[config.mk]
export PLATFORM = ihp-sg13g2
export DESIGN_NAME = uart_fifo_sync_param_flat
export DESIGN_NICKNAME = d
export VERILOG_FILES = /design/src/rtl/uart_fifo_pkg.sv /design/src/rtl/uart_fifo_sync_param_if.sv /design/src/rtl/uart_fifo_mem.sv /design/src/rtl/uart_fifo_sync_param.sv /design/src/flat_wrapper.sv
export SDC_FILE = /design/constraint.sdc
export NUM_CORES = 1
export LEC_CHECK = 0
export BUFFER_PORTS_ARGS = -buffer_cell sg13g2_buf_4
export CAP_MARGIN = 30
export CORE_MARGIN = 30
export CORE_UTILIZATION = 56
export DETAILED_ROUTE_END_ITERATION = 8
export PLACE_DENSITY = 0.83
export SLEW_MARGIN = 20
export SYNTH_ARGS = -nofsm -noshare
export SYNTH_HDL_FRONTEND = slang
export SYNTH_HIERARCHICAL = 1
export SYNTH_SLANG_ARGS = --single-unit
export TNS_END_PERCENT = 1
[constraint.sdc]
create_clock -name clock -period 1.5 [get_ports clock]
set_input_delay 0.225 -clock clock [delete_from_list [all_inputs] [get_ports clock]]
set_output_delay 0.225 -clock clock [all_outputs]
set_load 0.01 [all_outputs]
[src/rtl/uart_fifo_pkg.sv]
// Shared definitions for the parametrised UART FIFO: width helpers, status-register
// error bit positions and the reset level. Used by both FIFO build modes (UART_FIFO_FWFT_EN).
package uart_fifo_pkg;

  localparam logic RESET_LEVEL = 1'b0;

  // Bit positions of the sticky error flags inside the APB status register
  localparam int ERR_OVERFLOW_BIT  = 0;
  localparam int ERR_UNDERFLOW_BIT = 1;

  typedef struct packed {
    logic underflow;
    logic overflow;
  } err_flags_t;

  function automatic int fifo_clog2(input int value);
    int result;
    result = 0;
    for (int v = value - 1; v > 0; v = v >> 1) begin
      result = result + 1;
    end
    return result;
  endfunction

  function automatic int ptr_width(input int depth);
    return fifo_clog2(depth);
  endfunction

  // Count needs one extra bit so that a completely full FIFO (DEPTH) is representable
  function automatic int cnt_width(input int depth);
    return fifo_clog2(depth) + 1;
  endfunction

endpackage

[src/rtl/uart_fifo_sync_param_if.sv]
// Handshake/status bundle between the APB register block (master) and the FIFO (slave).
// Identical for both build modes (UART_FIFO_FWFT_EN only changes data_out timing).
interface uart_fifo_sync_param_if
  import uart_fifo_pkg::*;
#(
  parameter int WIDTH = 8,
  parameter int DEPTH = 128
);
  localparam int CW = cnt_width(DEPTH);

  logic [WIDTH-1:0] data_in;
  logic             write_n;
  logic             read_n;
  logic             flush;
  logic             clr_err;
  logic [CW-1:0]    level;
  logic [CW-1:0]    afull_th;
  logic [CW-1:0]    aempty_th;

  logic [WIDTH-1:0] data_out;
  logic             data_valid;
  logic [CW-1:0]    count;
  logic             full;
  logic             empty;
  logic             geq_th;
  logic             afull;
  logic             aempty;
  logic             overflow;
  logic             underflow;

  modport master (
    output data_in, write_n, read_n, flush, clr_err, level, afull_th, aempty_th,
    input  data_out, data_valid, count, full, empty, geq_th, afull, aempty,
           overflow, underflow
  );

  modport slave (
    input  data_in, write_n, read_n, flush, clr_err, level, afull_th, aempty_th,
    output data_out, data_valid, count, full, empty, geq_th, afull, aempty,
           overflow, underflow
  );

endinterface

[src/rtl/uart_fifo_mem.sv]
// Simple dual-port WIDTH x DEPTH RAM with synchronous write and registered read.
// No reset so it maps onto LSRAM/uSRAM; read returns the pre-write contents on a collision.
module uart_fifo_mem
  import uart_fifo_pkg::*;
#(
  parameter int WIDTH = 8,
  parameter int DEPTH = 128,
  parameter int AW    = ptr_width(DEPTH)
) (
  input  logic             clock,
  input  logic             wr_en_i,
  input  logic [AW-1:0]    wr_addr_i,
  input  logic [WIDTH-1:0] wr_data_i,
  input  logic             rd_en_i,
  input  logic [AW-1:0]    rd_addr_i,
  output logic [WIDTH-1:0] rd_data_o
);

  logic [WIDTH-1:0] mem_q [DEPTH];
  logic [WIDTH-1:0] rd_data_q;

  always_ff @(posedge clock) begin
    if (wr_en_i) begin
      mem_q[wr_addr_i] <= wr_data_i;
    end
    if (rd_en_i) begin
      rd_data_q <= mem_q[rd_addr_i];
    end
  end

  assign rd_data_o = rd_data_q;

endmodule

[src/rtl/uart_fifo_sync_param.sv]
// Parametrised single-clock UART FIFO with occupancy, thresholds, flush and sticky errors.
// Define UART_FIFO_FWFT_EN for first-word-fall-through; default is one-cycle read latency.
module uart_fifo_sync_param
  import uart_fifo_pkg::*;
#(
  parameter int WIDTH = 8,
  parameter int DEPTH = 128
) (
  input  logic                   clock,
  input  logic                   reset_n,
  uart_fifo_sync_param_if.slave  bus
);

  localparam int AW = ptr_width(DEPTH);
  localparam int CW = cnt_width(DEPTH);
  localparam logic [CW-1:0] FULL_COUNT = CW'(DEPTH);

  logic [AW-1:0]    wr_ptr_q, wr_ptr_d;
  logic [AW-1:0]    rd_ptr_q, rd_ptr_d;
  logic [CW-1:0]    count_q, count_d;
  err_flags_t       err_q, err_d;
  logic             valid_q;
  logic             is_full, is_empty;
  logic             rd_acc, wr_acc, ovf_set, unf_set;
  logic             mem_rd_en;
  logic [AW-1:0]    mem_rd_addr;
  logic [WIDTH-1:0] mem_rd_data;
  logic [WIDTH-1:0] data_out;

  assign is_full  = (count_q == FULL_COUNT);
  assign is_empty = (count_q == '0);

  // A read frees a slot in the same cycle, so a full FIFO can still take a write alongside it
  assign rd_acc  = !bus.flush && !bus.read_n && !is_empty;
  assign wr_acc  = !bus.flush && !bus.write_n && (!is_full || rd_acc);
  assign ovf_set = !bus.flush && !bus.write_n && !wr_acc;
  assign unf_set = !bus.flush && !bus.read_n && is_empty;

  always_comb begin
    wr_ptr_d = wr_ptr_q;
    rd_ptr_d = rd_ptr_q;
    count_d  = count_q;
    err_d    = err_q;
    if (bus.clr_err) begin
      err_d = '0;
    end
    if (bus.flush) begin
      wr_ptr_d = '0;
      rd_ptr_d = '0;
      count_d  = '0;
    end else begin
      if (wr_acc) begin
        wr_ptr_d = wr_ptr_q + AW'(1);
      end
      if (rd_acc) begin
        rd_ptr_d = rd_ptr_q + AW'(1);
      end
      if (wr_acc && !rd_acc) begin
        count_d = count_q + CW'(1);
      end else if (rd_acc && !wr_acc) begin
        count_d = count_q - CW'(1);
      end
      if (ovf_set) begin
        err_d.overflow = 1'b1;
      end
      if (unf_set) begin
        err_d.underflow = 1'b1;
      end
    end
  end

  always_ff @(posedge clock) begin
    if (reset_n == RESET_LEVEL) begin
      wr_ptr_q <= '0;
      rd_ptr_q <= '0;
      count_q  <= '0;
      err_q    <= '0;
    end else begin
      wr_ptr_q <= wr_ptr_d;
      rd_ptr_q <= rd_ptr_d;
      count_q  <= count_d;
      err_q    <= err_d;
    end
  end

  uart_fifo_mem #(
    .WIDTH (WIDTH),
    .DEPTH (DEPTH),
    .AW    (AW)
  ) u_mem (
    .clock     (clock),
    .wr_en_i   (wr_acc),
    .wr_addr_i (wr_ptr_q),
    .wr_data_i (bus.data_in),
    .rd_en_i   (mem_rd_en),
    .rd_addr_i (mem_rd_addr),
    .rd_data_o (mem_rd_data)
  );

`ifdef UART_FIFO_FWFT_EN
  logic             byp_sel_d, byp_sel_q;
  logic [WIDTH-1:0] byp_q;
  logic [WIDTH-1:0] hold_q;
  logic [WIDTH-1:0] head;

  // RAM is re-read at the next head address every cycle; a write landing on that
  // address this cycle is not visible through the RAM yet, so it goes via the bypass
  assign mem_rd_en   = 1'b1;
  assign mem_rd_addr = rd_ptr_d;
  assign byp_sel_d   = wr_acc && (wr_ptr_q == rd_ptr_d);
  assign head        = byp_sel_q ? byp_q : mem_rd_data;
  assign data_out    = valid_q ? head : hold_q;

  always_ff @(posedge clock) begin
    if (reset_n == RESET_LEVEL) begin
      byp_sel_q <= 1'b0;
      byp_q     <= '0;
      hold_q    <= '0;
      valid_q   <= 1'b0;
    end else begin
      byp_sel_q <= byp_sel_d;
      if (byp_sel_d) begin
        byp_q <= bus.data_in;
      end
      hold_q  <= data_out;
      valid_q <= (count_d != '0);
    end
  end
`else
  logic seen_q;

  // The RAM output register only moves on a pop, so it already holds between pops;
  // seen_q just masks the unreset RAM output until the first pop after reset
  assign mem_rd_en   = rd_acc;
  assign mem_rd_addr = rd_ptr_q;
  assign data_out    = seen_q ? mem_rd_data : '0;

  always_ff @(posedge clock) begin
    if (reset_n == RESET_LEVEL) begin
      seen_q  <= 1'b0;
      valid_q <= 1'b0;
    end else begin
      if (rd_acc) begin
        seen_q <= 1'b1;
      end
      valid_q <= rd_acc;
    end
  end
`endif

  assign bus.data_out   = data_out;
  assign bus.data_valid = valid_q;
  assign bus.count      = count_q;
  assign bus.full       = is_full;
  assign bus.empty      = is_empty;
  assign bus.geq_th     = (count_q >= bus.level);
  assign bus.afull      = (count_q >= bus.afull_th);
  assign bus.aempty     = (count_q <= bus.aempty_th);
  assign bus.overflow   = err_q[ERR_OVERFLOW_BIT];
  assign bus.underflow  = err_q[ERR_UNDERFLOW_BIT];

endmodule
[src/flat_wrapper.sv]
// flat-port wrapper written by rule: the top's interface ports become plain ports
module uart_fifo_sync_param_flat import uart_fifo_pkg::*;
#(
  parameter int WIDTH = 8,
  parameter int DEPTH = 128
)
  (clock, reset_n, bus_data_in, bus_write_n, bus_read_n, bus_flush, bus_clr_err, bus_level, bus_afull_th, bus_aempty_th, bus_data_out, bus_data_valid, bus_count, bus_full, bus_empty, bus_geq_th, bus_afull, bus_aempty, bus_overflow, bus_underflow);
  uart_fifo_sync_param_if #(.WIDTH(WIDTH), .DEPTH(DEPTH)) bus_i ();
  input  logic clock;
  input  logic reset_n;
  input wire logic [$bits(bus_i.data_in)-1:0] bus_data_in;
  input wire logic [$bits(bus_i.write_n)-1:0] bus_write_n;
  input wire logic [$bits(bus_i.read_n)-1:0] bus_read_n;
  input wire logic [$bits(bus_i.flush)-1:0] bus_flush;
  input wire logic [$bits(bus_i.clr_err)-1:0] bus_clr_err;
  input wire logic [$bits(bus_i.level)-1:0] bus_level;
  input wire logic [$bits(bus_i.afull_th)-1:0] bus_afull_th;
  input wire logic [$bits(bus_i.aempty_th)-1:0] bus_aempty_th;
  output wire logic [$bits(bus_i.data_out)-1:0] bus_data_out;
  output wire logic [$bits(bus_i.data_valid)-1:0] bus_data_valid;
  output wire logic [$bits(bus_i.count)-1:0] bus_count;
  output wire logic [$bits(bus_i.full)-1:0] bus_full;
  output wire logic [$bits(bus_i.empty)-1:0] bus_empty;
  output wire logic [$bits(bus_i.geq_th)-1:0] bus_geq_th;
  output wire logic [$bits(bus_i.afull)-1:0] bus_afull;
  output wire logic [$bits(bus_i.aempty)-1:0] bus_aempty;
  output wire logic [$bits(bus_i.overflow)-1:0] bus_overflow;
  output wire logic [$bits(bus_i.underflow)-1:0] bus_underflow;
  assign bus_i.data_in = bus_data_in;
  assign bus_i.write_n = bus_write_n;
  assign bus_i.read_n = bus_read_n;
  assign bus_i.flush = bus_flush;
  assign bus_i.clr_err = bus_clr_err;
  assign bus_i.level = bus_level;
  assign bus_i.afull_th = bus_afull_th;
  assign bus_i.aempty_th = bus_aempty_th;
  assign bus_data_out = bus_i.data_out;
  assign bus_data_valid = bus_i.data_valid;
  assign bus_count = bus_i.count;
  assign bus_full = bus_i.full;
  assign bus_empty = bus_i.empty;
  assign bus_geq_th = bus_i.geq_th;
  assign bus_afull = bus_i.afull;
  assign bus_aempty = bus_i.aempty;
  assign bus_overflow = bus_i.overflow;
  assign bus_underflow = bus_i.underflow;
  uart_fifo_sync_param #(.WIDTH(WIDTH), .DEPTH(DEPTH)) u_core (.clock(clock), .reset_n(reset_n), .bus(bus_i));
endmodule
### Word level (Yosys, flattened, before mapping)

Memories as Yosys holds them, arrays and structs flattened. A register that Yosys moved wholly into a read port is not among the register bits.
Index checks and enable logic that the tools add are counted.

| word-level totals | value |
|---|---|
| bits in registers | 26 |
| bits in writable memories | 1024 |
| input bits | 38 |
| output and inout port bits | 24 |
| logic and storage cells | 45 |
| memories | 1 |

| operators by class | value |
|---|---|
| add/subtract/negate cells | 4 |
| order comparisons | 3 |
| equality and inequality tests | 1 |
| multiplexer cells | 9 |
| bitwise gates (word level) | 1 |
| reduce and logical (&&, ||, !) cells | 19 |

Memory list:

| name | words | width | read ports | clocked after memory_dff | wr ports | RTL line | text |
|---|---|---|---|---|---|---|---|
| u_core.u_mem.mem_q | 128 | 8 | 1 | 1 | 1 | uart_fifo_mem.sv:19 | `logic [WIDTH-1:0] mem_q [DEPTH];` |

Operators with widths:

| kind | count |
|---|---|
| 8-bit 2-to-1 mux | 3 |
| 8-bit >= comparator | 2 |
| 7-bit by 1-bit adder with 7-bit output, second input constant | 2 |
| 8-bit by 1-bit adder with 8-bit output, second input constant | 1 |
| 8-bit == test, second input constant | 1 |
| 8-bit less-or-equal comparator | 1 |
| 1-bit logical AND | 8 |
| 8-bit zero test | 1 |
| 8-bit by 1-bit subtractor with 8-bit output, second input constant | 1 |
| 1-bit zero test | 7 |
| 1-bit 2-to-1 mux | 4 |
| 2-bit 2-to-1 mux | 2 |
| 2-bit nonzero test | 1 |
| 2-bit OR reduction | 1 |
| 1-bit logical OR | 1 |
| 1-bit NOT | 1 |

### Longest topological paths before layout

Gate-level depths: netlist of run 1.

| depth | value |
|---|---|
| depth after elaboration | 9 |
| mapped depth | 13 |
| depth with buffers taken out | 9 |

### Hierarchy

Netlist of run 1, hierarchy kept.

Modules (own cells, without submodules):

| module | instances | cells each | area each (µm²) | seq. area each (µm²) |
|---|---|---|---|---|
| uart_fifo_mem | 1 | 3241 | 89696.9 | 50556.4 |
| uart_fifo_sync_param | 1 | 234 | 3367.3 | 1273.7 |

### Worst setup path after synthesis of run 1

No wires, ideal clock.

| timing | value |
|---|---|
| path kind | flip-flop to flip-flop |
| start | register u_core.count_q[0] (netlist: u_core/bus.count[0]) |
| end | memory u_core.u_mem.mem_q[70][0] |
| library setup time | 0.122 ns |
| arrival | 1.558 ns |
| data required time | 1.378 ns |
| setup slack | -0.181 ns |
| stages on the path, launching flop included | 14 |
| path buffers | 6 |
| period minus slack after synthesis | 1.681 ns |
| cell sequence | dfrbpq_1 -> buf_4 -> nor3_2 -> and4_1 -> nor2_1 -> buf_8 -> nor2b_2 -> buf_4 -> nand3_1 -> buf_4 -> buf_8 -> nor2_1 -> buf_4 -> mux2_1 |

| between the ends | value |
|---|---|
| cells in the longest elaborated chain, start to end | 7 |
| elaborated cells between the ends (all ways) | 9 |
| classes of those cells | eq/ne (1); mux (2); reduce/logical (6) |

Ends and longest elaborated chain:

| element | RTL line | text |
|---|---|---|
| from (decl) | uart_fifo_sync_param.sv:20 | `logic [CW-1:0] count_q, count_d;` |
| from (signal assigned) | uart_fifo_sync_param.sv:81 | `count_q <= count_d;` |
| 8-bit zero test | uart_fifo_sync_param.sv:31 | `assign is_empty = (count_q == '0);` |
| 1-bit zero test | uart_fifo_sync_param.sv:34 | `assign rd_acc = !bus.flush && !bus.read_n && !is_empty;` |
| 1-bit logical AND | uart_fifo_sync_param.sv:34 |  |
| 1-bit logical OR * | uart_fifo_sync_param.sv:35 | `assign wr_acc = !bus.flush && !bus.write_n && (!is_full \|\| rd_acc);` |
| 1-bit logical AND * | uart_fifo_sync_param.sv:35 |  |
| via u_core.wr_acc | uart_fifo_sync_param.sv:24 | `logic rd_acc, wr_acc, ovf_set, unf_set;` |
| 1-bit 2-to-1 mux * | uart_fifo_mem.sv:23 | `if (wr_en_i) begin` |
| 1-bit 2-to-1 mux (implied by the code) * | uart_fifo_mem.sv:24 | `mem_q[wr_addr_i] <= wr_data_i;` |
| to (decl) | uart_fifo_mem.sv:19 |  |

Mark *: on every way through the listed nets, which the timed path passes. The rest lies on a longest branch.

### Worst setup path after layout of run 1

| timing | value |
|---|---|
| start | register u_core.count_q[1] (netlist: u_core/bus.count[1]) |
| end | memory u_core.u_mem.mem_q[80][1] |

The elaborated chain is that of the path after synthesis.

==> qor.csv, run 1 <==
stage;metric;value;unit
clock_network;cts bufs inserted;182;
global_route;vias in the first global route;34300;
timing;Setup Skew;15.6;ps
floorplanning;die span in x;468;µm
global_route;first-pass GRT wire length;281000;µm
final_layout;Finished Layout Cells;5097;
route;first-pass iteration count of the detailed router;5;
critical_path;Startpoint Class;register;
final_layout;P&R area growth vs syn;24.1;%
route;DRC errors left;0;
synthesis;post-synth top area cell;dfrbpq_1;
clock_network;CTS clk-pin slew, worst paths;20;ps
power_and_ir_drop;Max VDD drop;11.3;mV
placed_design;Final HPWL DP;139000;µm
critical_path;Worst path max stage delay;200;ps
final_layout;nets;5131;
floorplanning;row count;107;
floorplanning;Initial Utilization;0.565;
placed_design;IO Port Bufs;61;
clock_network;CTS tree;built;
clock_network;Sink Count;1058;
timing;Worst-Margin Slew;395;ps
clock_network;# H-tree levels;5;
min_path;Worst Hold Launch;bus_clr_err;
placed_design;Placed Cells;4866;
synthesis;Cell variety after synth;38;
placed_design;Post-DP Area;105000;µm²
synthesis;Synth Area per Inst;26.8;µm²
critical_path;critical-path cell list;buf_1 -> buf_8 -> nor3_2 -> and4_1 -> nor2_2 -> nor2b_2 -> and2_2 -> buf_2 -> buf_2 -> nand3_1 -> buf_8 -> mux2_1;
timing;max_slew headroom;0.842;
power_and_ir_drop;PwrDens;590;nW/µm²
critical_path;FF-to-FF Start;u_core/bus.count[1];
timing;crit share post-route;1.22;
final_layout;most common cell after layout, fill and taps aside;mux2_1;
final_layout;final instance area;115000;µm²
status;failing checks;max-fanout violations, negative setup slack;
critical_path;crit path launch;u_core/bus.count[1];
clock_network;worst-skew pair later-pin latency;410;ps
global_route;grt total ovfl;0;
route;Iteration-0 DRC Markers;1991;
power_and_ir_drop;Leak Pwr;4.12;µW
final_layout;final core occ;0.701;
critical_path;worst path required time;1780;ps
synthesis;Synth Flop Type;dfrbpq_1;
final_layout;antenna cells;0;
global_route;initial antenna violation count;0;
status;status;finished with violations;
timing;max-fanout violation count;1;
synthesis;mapped cell area;93100;µm²
power_and_ir_drop;post-layout power;68200;µW
route;drt total wl;193000;µm
global_route;largest net degree at the start of global routing;17;
route;Final ANT Viol Nets;0;
floorplanning;Die ar.;219000;µm²
clock_network;Root Driver;buf_16;
final_layout;share of cells above drive strength 1;0.163;
placed_design;global placer's final weighted congestion;0.498;
synthesis;Synth top area share;0.557;
route;Metal3 wire len;84300;µm
timing;final setup fails;1037;
route;DR WL/cell;37.8;µm
route;Metal4 routed WL;9060;µm
synthesis;Syn Inst Count;3475;
floorplanning;die height;468;µm
final_layout;commonest non-fill, non-tap cells in the layout;mux2_1, tiehi, dfrbpq_1, buf_1, mux4_1;
timing;Slew Limit Fails;0;
floorplanning;TAP cells;0;
route;WL Metal2;99000;µm
synthesis;Seq/Total Area, Yosys;0.557;
synthesis;Synth area leaders;dfrbpq_1, mux2_1, mux4_1;
critical_path;Setup CP Type;register to register;
route;detailed-route vias per instance;6.34;
timing;WHS;80.6;ps
timing;unrepaired setup endpoints after global routing;yes;
global_route;GRT Total Usage;0.112;
clock_network;Clock Path Buffers;4;
timing;count of final hold-check violations;0;
final_layout;Filler Cell Count;6218;
critical_path;Critical-path top delay cell;nor2b_2;
critical_path;critical path fanouts, max;8;
floorplanning;Core ar.;165000;µm²
critical_path;Critical Path AT;2110;ps
synthesis;Yosys warnings;5;
critical_path;Setup crit end kind;register;
timing;Tmin final;1830;ps
timing;Setup WS post-layout;-327;ps
synthesis;FF+latch count, synth;1058;
min_path;class of the most critical hold timing path;input pin to register;
run;max cap viols;0;
timing;Max Fclk;547;MHz
route;Vias;32300;
floorplanning;I/O pins;62;
-- synthesized netlist by cell type, types with 25 or more instances --
cell,count
a21oi_1,36
a22oi_1,47
and2_1,29
buf_1,132
buf_2,77
buf_4,126
buf_8,52
dfrbpq_1,1058
mux2_1,1061
mux4_1,265
nand2_1,92
nand2b_1,45
nand3_1,35
nand4_1,25
nor2_1,144
nor2b_1,31
o21ai_1,58
-- area by class of cell --
type	count	area, µm²	share of cell area
Tie cell	1058	7680	0.0665
Sequential cell	1058	51800	0.449
Timing Repair Buffer	786	11300	0.0978
Clock buffer	188	8530	0.0738
Inverter	25	191	0.00165
Multi-Input combinational cell	1982	36000	0.311
-- metrics by stage --
stage                     TNS, ps  setup WS (ps)
after floorplan            -16770          -97.7
after global placement    -100430           -258
after detailed placement  -109910           -293
after CTS                  -53860           -267
after global routing      -223620           -367
final                     -176360           -327
-- final timing paths --
| kind | end | slack, ps | depth (start not counted) |
|---|---|---|---|
| min | u_core/bus.overflow | 80 | 4 |
| max | u_core/u_mem/mem_q[80][1] | -330 | 12 |
| min reg2reg | u_core/u_mem/rd_data_o[3] | 300 | 2 |
| max reg2reg | u_core/u_mem/mem_q[80][1] | -330 | 12 |
-- flip-flops by register name, summed over array words and instances (netlist names) --
| signal | flops |
|---|---|
| u_core/wr_ptr_q | 7 |
| u_core/bus.overflow | 1 |
| u_core/bus.data_valid | 1 |
| u_core/u_mem/rd_data_o | 8 |
| u_core/u_mem/mem_q | 1024 |
| u_core/seen_q | 1 |
| u_core/bus.count | 8 |
| u_core/mem_rd_addr | 7 |
| u_core/bus.underflow | 1 |
-- power by group --
group / internal, µW / switching [µW]
combinational: 993 / 1390
clock: 18200 / 8890
sequential: 38500 / 119
-- routing by layer --
layer	global-route usage	share of wire	up-vias
Metal1	-	-	16000
Metal2	0.272	0.51	15200
Metal3	0.180	0.44	1071
Metal4	0.00590	0.047	28
Metal5	0.000419	0.0018	-
-- worst max-delay path: cells and delay by family, from the launching register on --
family / cells / cell delay (ps)
and+or+nand+nor: 6 / 830
buffers and inverters: 5 / 520
DFF: 1 / 190
muxes: 1 / 140
-- what timing repair did --
action	4_1_cts	5_1_grt
pin swaps	64	31
gates resized for setup	196	57
hold buffers	1	1
hold endpoints to repair	6	1
setup endpoints to repair	844	1048
setup buffers	34	8
-- logic make-up (layout without fill, tap and decap cells) --
logic type | count (synthesis) | after routing | synth area share
buffers and inverters | 433 | 999 | 0.0624
AOI/OAI and AO/OA | 166 | 166 | 0.0185
xor gates and xnor gates | 17 | 17 | 0.00265
and+or+nand+nor | 473 | 473 | 0.0440
other | 2 | 1058 | 0.000156
muxes | 1326 | 1326 | 0.315
DFF | 1058 | 1058 | 0.557
(Power assumes the default switching activity.)
==> run 2: changes to the inputs <==
--- a/config.mk
+++ b/config.mk
@@ -8,9 +8,10 @@
 export BUFFER_PORTS_ARGS = -buffer_cell sg13g2_buf_4
 export CAP_MARGIN = 30
 export CORE_MARGIN = 30
-export CORE_UTILIZATION = 56
+export CORE_UTILIZATION = 62
 export DETAILED_ROUTE_END_ITERATION = 8
-export PLACE_DENSITY = 0.83
+export PLACE_DENSITY = 0.87
+export SKIP_CTS_REPAIR_TIMING = 1
 export SLEW_MARGIN = 20
 export SYNTH_ARGS = -nofsm -noshare
 export SYNTH_HDL_FRONTEND = slang
==> constraint.sdc (replaced) <==
create_clock -name clock -period 1.87 [get_ports clock]
set_input_delay 0.2805 -clock clock [delete_from_list [all_inputs] [get_ports clock]]
set_output_delay 0.2805 -clock clock [all_outputs]
set_load 0.01 [all_outputs]
==> qor.csv, run 2 (synthesis gave the netlist of run 1 again) <==
stage;metric;value;unit
status;status;finished with violations;
status;failing checks;max-fanout violations, negative setup slack;
final_layout;most common cell after layout, fill and taps aside;mux2_1;
global_route;first-pass GRT wire length;283000;µm
floorplanning;I/O pins;62;
global_route;largest net degree at the start of global routing;17;
final_layout;commonest non-fill, non-tap cells in the layout;mux2_1, tiehi, dfrbpq_1, buf_1, mux4_1;
final_layout;final core occ;0.749;
critical_path;critical path fanouts, max;8;
floorplanning;Initial Utilization;0.624;
global_route;grt total ovfl;0;
floorplanning;die span in x;447;µm
final_layout;max FFs per register;1024;
critical_path;worst path required time;2160;ps
clock_network;CTS clk-pin slew, worst paths;20;ps
clock_network;Root Driver;buf_16;
route;detailed-route vias per instance;6.51;
timing;Setup WS post-layout;-8.07;ps
timing;Tmin final;1880;ps
final_layout;share of cells above drive strength 1;0.116;
timing;unrepaired setup endpoints after global routing;yes;
final_layout;Top reg by flops;u_core/u_mem/mem_q;
power_and_ir_drop;Comb power frac;0.031;
placed_design;Placed Cells;4781;
power_and_ir_drop;clock share of power;0.400;
floorplanning;TAP cells;0;
final_layout;antenna cells;0;
run;max cap viols;0;
placed_design;global placer's final weighted congestion;0.502;
global_route;vias in the first global route;33900;
power_and_ir_drop;Leak Pwr;3.31;µW
min_path;class of the most critical hold timing path;input pin to register;
global_route;initial antenna violation count;0;
route;Final ANT Viol Nets;0;
power_and_ir_drop;internal power;46200;µW
critical_path;Setup crit end kind;register;
final_layout;P&R area growth vs syn;20.0;%
global_route;GRT Total Usage;0.122;
clock_network;CTS tree;built;
critical_path;Setup CP Type;register to register;
timing;max-fanout violation count;1;
timing;Worst-Margin Slew;485;ps
power_and_ir_drop;Flop pwr share;0.569;
clock_network;# H-tree levels;5;
route;first-pass iteration count of the detailed router;5;
timing;final setup fails;1;
floorplanning;Core ar.;149000;µm²
critical_path;flop2flop setup slack;-8;ps
clock_network;worst-skew pair later-pin latency;420;ps
clock_network;cts bufs inserted;182;
placed_design;IO Port Bufs;61;
power_and_ir_drop;Max VDD drop;15.9;mV
timing;max_slew headroom;0.807;
power_and_ir_drop;PwrDens;487;nW/µm²
critical_path;Startpoint Class;register;
final_layout;nets;5009;
route;DR WL/cell;39.2;µm
power_and_ir_drop;net switching power;8280;µW
critical_path;Critical Path AT;2170;ps
timing;crit share post-route;1.00;
timing;Max Fclk;532;MHz
clock_network;Sink Count;1058;
power_and_ir_drop;post-layout power;54400;µW
route;drt total wl;195000;µm
clock_network;Clock Path Buffers;4;
floorplanning;row count;102;
final_layout;Finished Layout Cells;4975;
route;DRC errors left;0;
route;Vias;32400;
floorplanning;die height;447;µm
power_and_ir_drop;switching part of the total;0.152;
floorplanning;Die ar.;200000;µm²
route;Iteration-0 DRC Markers;2217;
timing;Slew Limit Fails;0;
timing;count of final hold-check violations;0;
timing;Setup Skew;20.3;ps
placed_design;Final HPWL DP;138000;µm
-- run 2: layout make-up --
| cell class | instances | area, µm² |
|---|---|---|
| Sequential cell | 1058 | 51800 |
| Fill cell | 5154 | 37400 |
| Multi-Input combinational cell | 1982 | 35500 |
| Clock buffer | 188 | 8530 |
| Timing Repair Buffer | 664 | 8060 |
| Tie cell | 1058 | 7680 |
| Inverter | 25 | 152 |
-- run 2: stage by stage --
stage | setup slack [ps] | area, µm² | TNS (ps) | hold WS [ps]
2_1_floorplan | 189 | 101000 | 0 | 267
3_3_place_gp | -16.5 | 103000 | -108 | 282
3_5_place_dp | -6.40 | 103000 | -48.4 | 283
4_1_cts | -285 | 111000 | -654 | -24.0
5_1_grt | -121 | 112000 | -336 | 55.7
6_report | -8.07 | 112000 | -8.07 | 129
-- run 2: per-layer routing --
metal,vias to the layer above,global-route usage,wire (µm)
Metal3,1092,0.189,83200
Metal5,-,0.00176,1050
Metal2,15500,0.301,101000
Metal4,44,0.00723,9500
Metal1,15700,-,-
-- run 2: power by group through the flow --
stage / clock, µW / sequential (µW) / combinational [µW]
after floorplan: 0 / 31200 / 1100
after global placement: 0 / 31200 / 1520
after detailed placement: 0 / 31200 / 1550
after CTS: 21700 / 31000 / 1570
after global routing: 22500 / 31000 / 1830
final: 21800 / 31000 / 1690
-- run 2: path summary, 6_finish.rpt --
path | startpoint | endpoint | cells past startpoint
worst max-delay path | u_core/mem_rd_addr[2] | u_core/u_mem/rd_data_o[3] | 11
worst min-delay path | bus_clr_err | u_core/bus.overflow | 4
worst max register to register | u_core/mem_rd_addr[2] | u_core/u_mem/rd_data_o[3] | 11
worst min register to register | u_core/u_mem/rd_data_o[3] | u_core/u_mem/rd_data_o[3] | 2
-- run 2: critical path, stage by stage (launching register included) --
cell	delay [ps]
dfrbpq_1	230
buf_8	140
buf_4	180
buf_8	130
buf_2	120
mux4_1	260
a22oi_1	140
nand2_1	160
a22oi_1	120
nand4_1	140
o21ai_1	60
o21ai_1	60
==> run 3: changes to the inputs <==
--- a/config.mk
+++ b/config.mk
@@ -5,12 +5,13 @@
 export SDC_FILE = /design/constraint.sdc
 export NUM_CORES = 1
 export LEC_CHECK = 0
+export ABC_AREA = 1
 export BUFFER_PORTS_ARGS = -buffer_cell sg13g2_buf_4
 export CAP_MARGIN = 30
 export CORE_MARGIN = 30
-export CORE_UTILIZATION = 62
+export CORE_UTILIZATION = 63
 export DETAILED_ROUTE_END_ITERATION = 8
-export PLACE_DENSITY = 0.87
+export PLACE_DENSITY = 0.88
 export SKIP_CTS_REPAIR_TIMING = 1
 export SLEW_MARGIN = 20
 export SYNTH_ARGS = -nofsm -noshare
==> qor.csv, run 3 <==
stage;metric;value;unit
critical_path;Startpoint Class;register;
floorplanning;I/O pins;62;
final_layout;most common cell after layout, fill and taps aside;nand2_1;
critical_path;critical path fanouts, max;8;
timing;Slew Limit Fails;0;
status;status;finished with violations;
global_route;largest net degree at the start of global routing;17;
floorplanning;TAP cells;0;
placed_design;IO Port Bufs;61;
clock_network;Sink Count;1058;
route;drt total wl;256000;µm
route;Metal3 wire len;99100;µm
power_and_ir_drop;Comb power frac;0.030;
power_and_ir_drop;Flop pwr share;0.567;
clock_network;Clock Path Buffers;4;
route;WL Metal2;117000;µm
synthesis;post-synth top area cell;dfrbpq_1;
final_layout;antenna cells;0;
final_layout;Filler Cell Count;5963;
route;DRC errors left;0;
route;detailed-route vias per instance;6.59;
min_path;class of the most critical hold timing path;input pin to register;
timing;Worst-Margin Slew;658;ps
final_layout;max FFs per register;1024;
timing;count of final hold-check violations;0;
synthesis;Synth Area per Inst;15.9;µm²
timing;final setup fails;3;
placed_design;global placer's final weighted congestion;0.527;
final_layout;P&R area growth vs syn;18.6;%
status;failing checks;max-fanout violations, negative setup slack;
synthesis;Seq/Total Area, Yosys;0.510;
final_layout;Top reg by flops;u_core/u_mem/mem_q;
synthesis;Cell variety after synth;31;
floorplanning;die height;462;µm
route;Final ANT Viol Nets;0;
synthesis;mapped cell area;102000;µm²
global_route;initial antenna violation count;0;
clock_network;cts bufs inserted;182;
clock_network;worst-skew pair later-pin latency;410;ps
floorplanning;Die ar.;213000;µm²
power_and_ir_drop;switching part of the total;0.158;
power_and_ir_drop;internal power;46000;µW
power_and_ir_drop;net switching power;8610;µW
timing;Setup Skew;16.2;ps
floorplanning;Core ar.;161000;µm²
global_route;vias in the first global route;49000;
global_route;first-pass GRT wire length;363000;µm
critical_path;Worst path max stage delay;330;ps
final_layout;nets;8201;
run;max cap viols;0;
critical_path;Setup CP Type;register to register;
timing;Max Fclk;532;MHz
synthesis;most frequent cells after synthesis;nand2_1, o21ai_1, dfrbpq_1;
global_route;grt total ovfl;0;
floorplanning;Initial Utilization;0.632;
placed_design;Final HPWL DP;166000;µm
synthesis;top-count cell post-synth;nand2_1;
synthesis;Synth Flop Type;dfrbpq_1;
route;Vias;53800;
timing;Tmin final;1880;ps
route;Iteration-0 DRC Markers;5479;
synthesis;Yosys warnings;5;
critical_path;flop2flop setup slack;-10;ps
floorplanning;die span in x;462;µm
global_route;GRT Total Usage;0.142;
critical_path;most used cell, CP;nand3_1;
timing;max_slew headroom;0.738;
synthesis;Syn Inst Count;6400;
final_layout;commonest non-fill, non-tap cells in the layout;nand2_1, o21ai_1, tiehi, dfrbpq_1, nand3_1;
placed_design;Placed Cells;7959;
critical_path;Critical Path AT;2160;ps
timing;unrepaired setup endpoints after global routing;yes;
final_layout;Finished Layout Cells;8167;
route;DR WL/cell;31.4;µm
critical_path;Critical-path top delay cell;dfrbpq_1;
floorplanning;row count;106;
power_and_ir_drop;clock share of power;0.403;
critical_path;worst path required time;2150;ps
synthesis;Synth area leaders;dfrbpq_1, nand2_1, o21ai_1;
critical_path;Setup crit end kind;register;
route;Metal4 routed WL;38900;µm
placed_design;pre-CTS WS;-236;ps
power_and_ir_drop;Max VDD drop;12.2;mV
synthesis;Synth top area share;0.510;
power_and_ir_drop;PwrDens;453;nW/µm²
power_and_ir_drop;Leak Pwr;3.53;µW
timing;max-fanout violation count;1;
timing;Setup WS post-layout;-11.3;ps
route;first-pass iteration count of the detailed router;7;
final_layout;share of cells above drive strength 1;0.114;
clock_network;CTS tree;built;
synthesis;FF+latch count, synth;1058;
clock_network;CTS clk-pin slew, worst paths;20;ps
critical_path;critical-path cell list;buf_4 -> buf_8 -> buf_2 -> a21oi_1 -> o21ai_1 -> nand3_1 -> nand3_1 -> nand3_1 -> nand2_1 -> nand2_1 -> nand3_1 -> nand3_1 -> nand2_1;
clock_network;# H-tree levels;5;
clock_network;Root Driver;buf_16;
timing;crit share post-route;1.01;
[run 3: layout make-up]
class                   instances  area (µm²)  area share
tie cells                    1058        7680      0.0637
inverters                     268        1540      0.0128
clock buffers                 188        8530      0.0708
repair buffers               1168       13200       0.110
multi-input cells            4427       37700       0.313
flip-flops and latches       1058       51800       0.430
[run 3: worst paths after layout]
path,startpoint,end,cells past startpoint
worst max-delay path,u_core/mem_rd_addr[1],u_core/u_mem/rd_data_o[7],13
worst min-delay path,bus_write_n,u_core/bus.overflow,4
worst max register to register,u_core/mem_rd_addr[1],u_core/u_mem/rd_data_o[7],13
worst min register to register,u_core/u_mem/mem_q[76][3],u_core/u_mem/mem_q[76][3],2
[run 3: per-stage QoR]
| stage | utilization | setup TNS [ps] | instance area, µm² | hold WS (ps) | power (µW) |
|---|---|---|---|---|---|
| after CTS | 0.740 | -2070 | 119000 | -4.59 | 54200 |
| after detailed placement | 0.687 | -4410 | 110000 | 279 | 32600 |
| after global routing | 0.750 | -1700 | 121000 | 74.2 | 55400 |
| after floorplan | - | 0 | 109000 | 259 | 32100 |
| after global placement | 0.686 | -108 | 110000 | 274 | 32600 |
| final | 0.750 | -21.4 | 121000 | 133 | 54600 |
[run 3: power groups by stage]
stage / combinational [µW] / sequential, µW / clock [µW]
2_1_floorplan: 905 / 31200 / 0
3_3_place_gp: 1410 / 31200 / 0
3_5_place_dp: 1450 / 31200 / 0
4_1_cts: 1470 / 30900 / 21800
5_1_grt: 1760 / 30900 / 22700
6_report: 1630 / 30900 / 22000
[run 3: per-layer routing]
| layer | part of all wire | global-route usage | vias to the layer above |
|---|---|---|---|
| Metal5 | 0.0053 | 0 | - |
| Metal4 | 0.15 | 0.0290 | 153 |
| Metal3 | 0.39 | 0.202 | 4751 |
| Metal2 | 0.46 | 0.355 | 24700 |
| Metal1 | - | - | 24200 |
[run 3: cell families after synthesis]
family / after synthesis / synth area share
and+or+nand+nor: 3080 / 0.246
AOI/OAI and AO/OA: 1339 / 0.122
DFF: 1058 / 0.510
buffers and inverters: 913 / 0.121
xor gates and xnor gates: 8 / 0.00114
other: 2 / 0.000143
[run 3: critical path: cells and delay by family (launching register included)]
kind                   cells  cell delay [ps]
and+or+nand+nor            8              760
buffers and inverters      3              490
DFF                        1              330
AOI/OAI and AO/OA          2              160
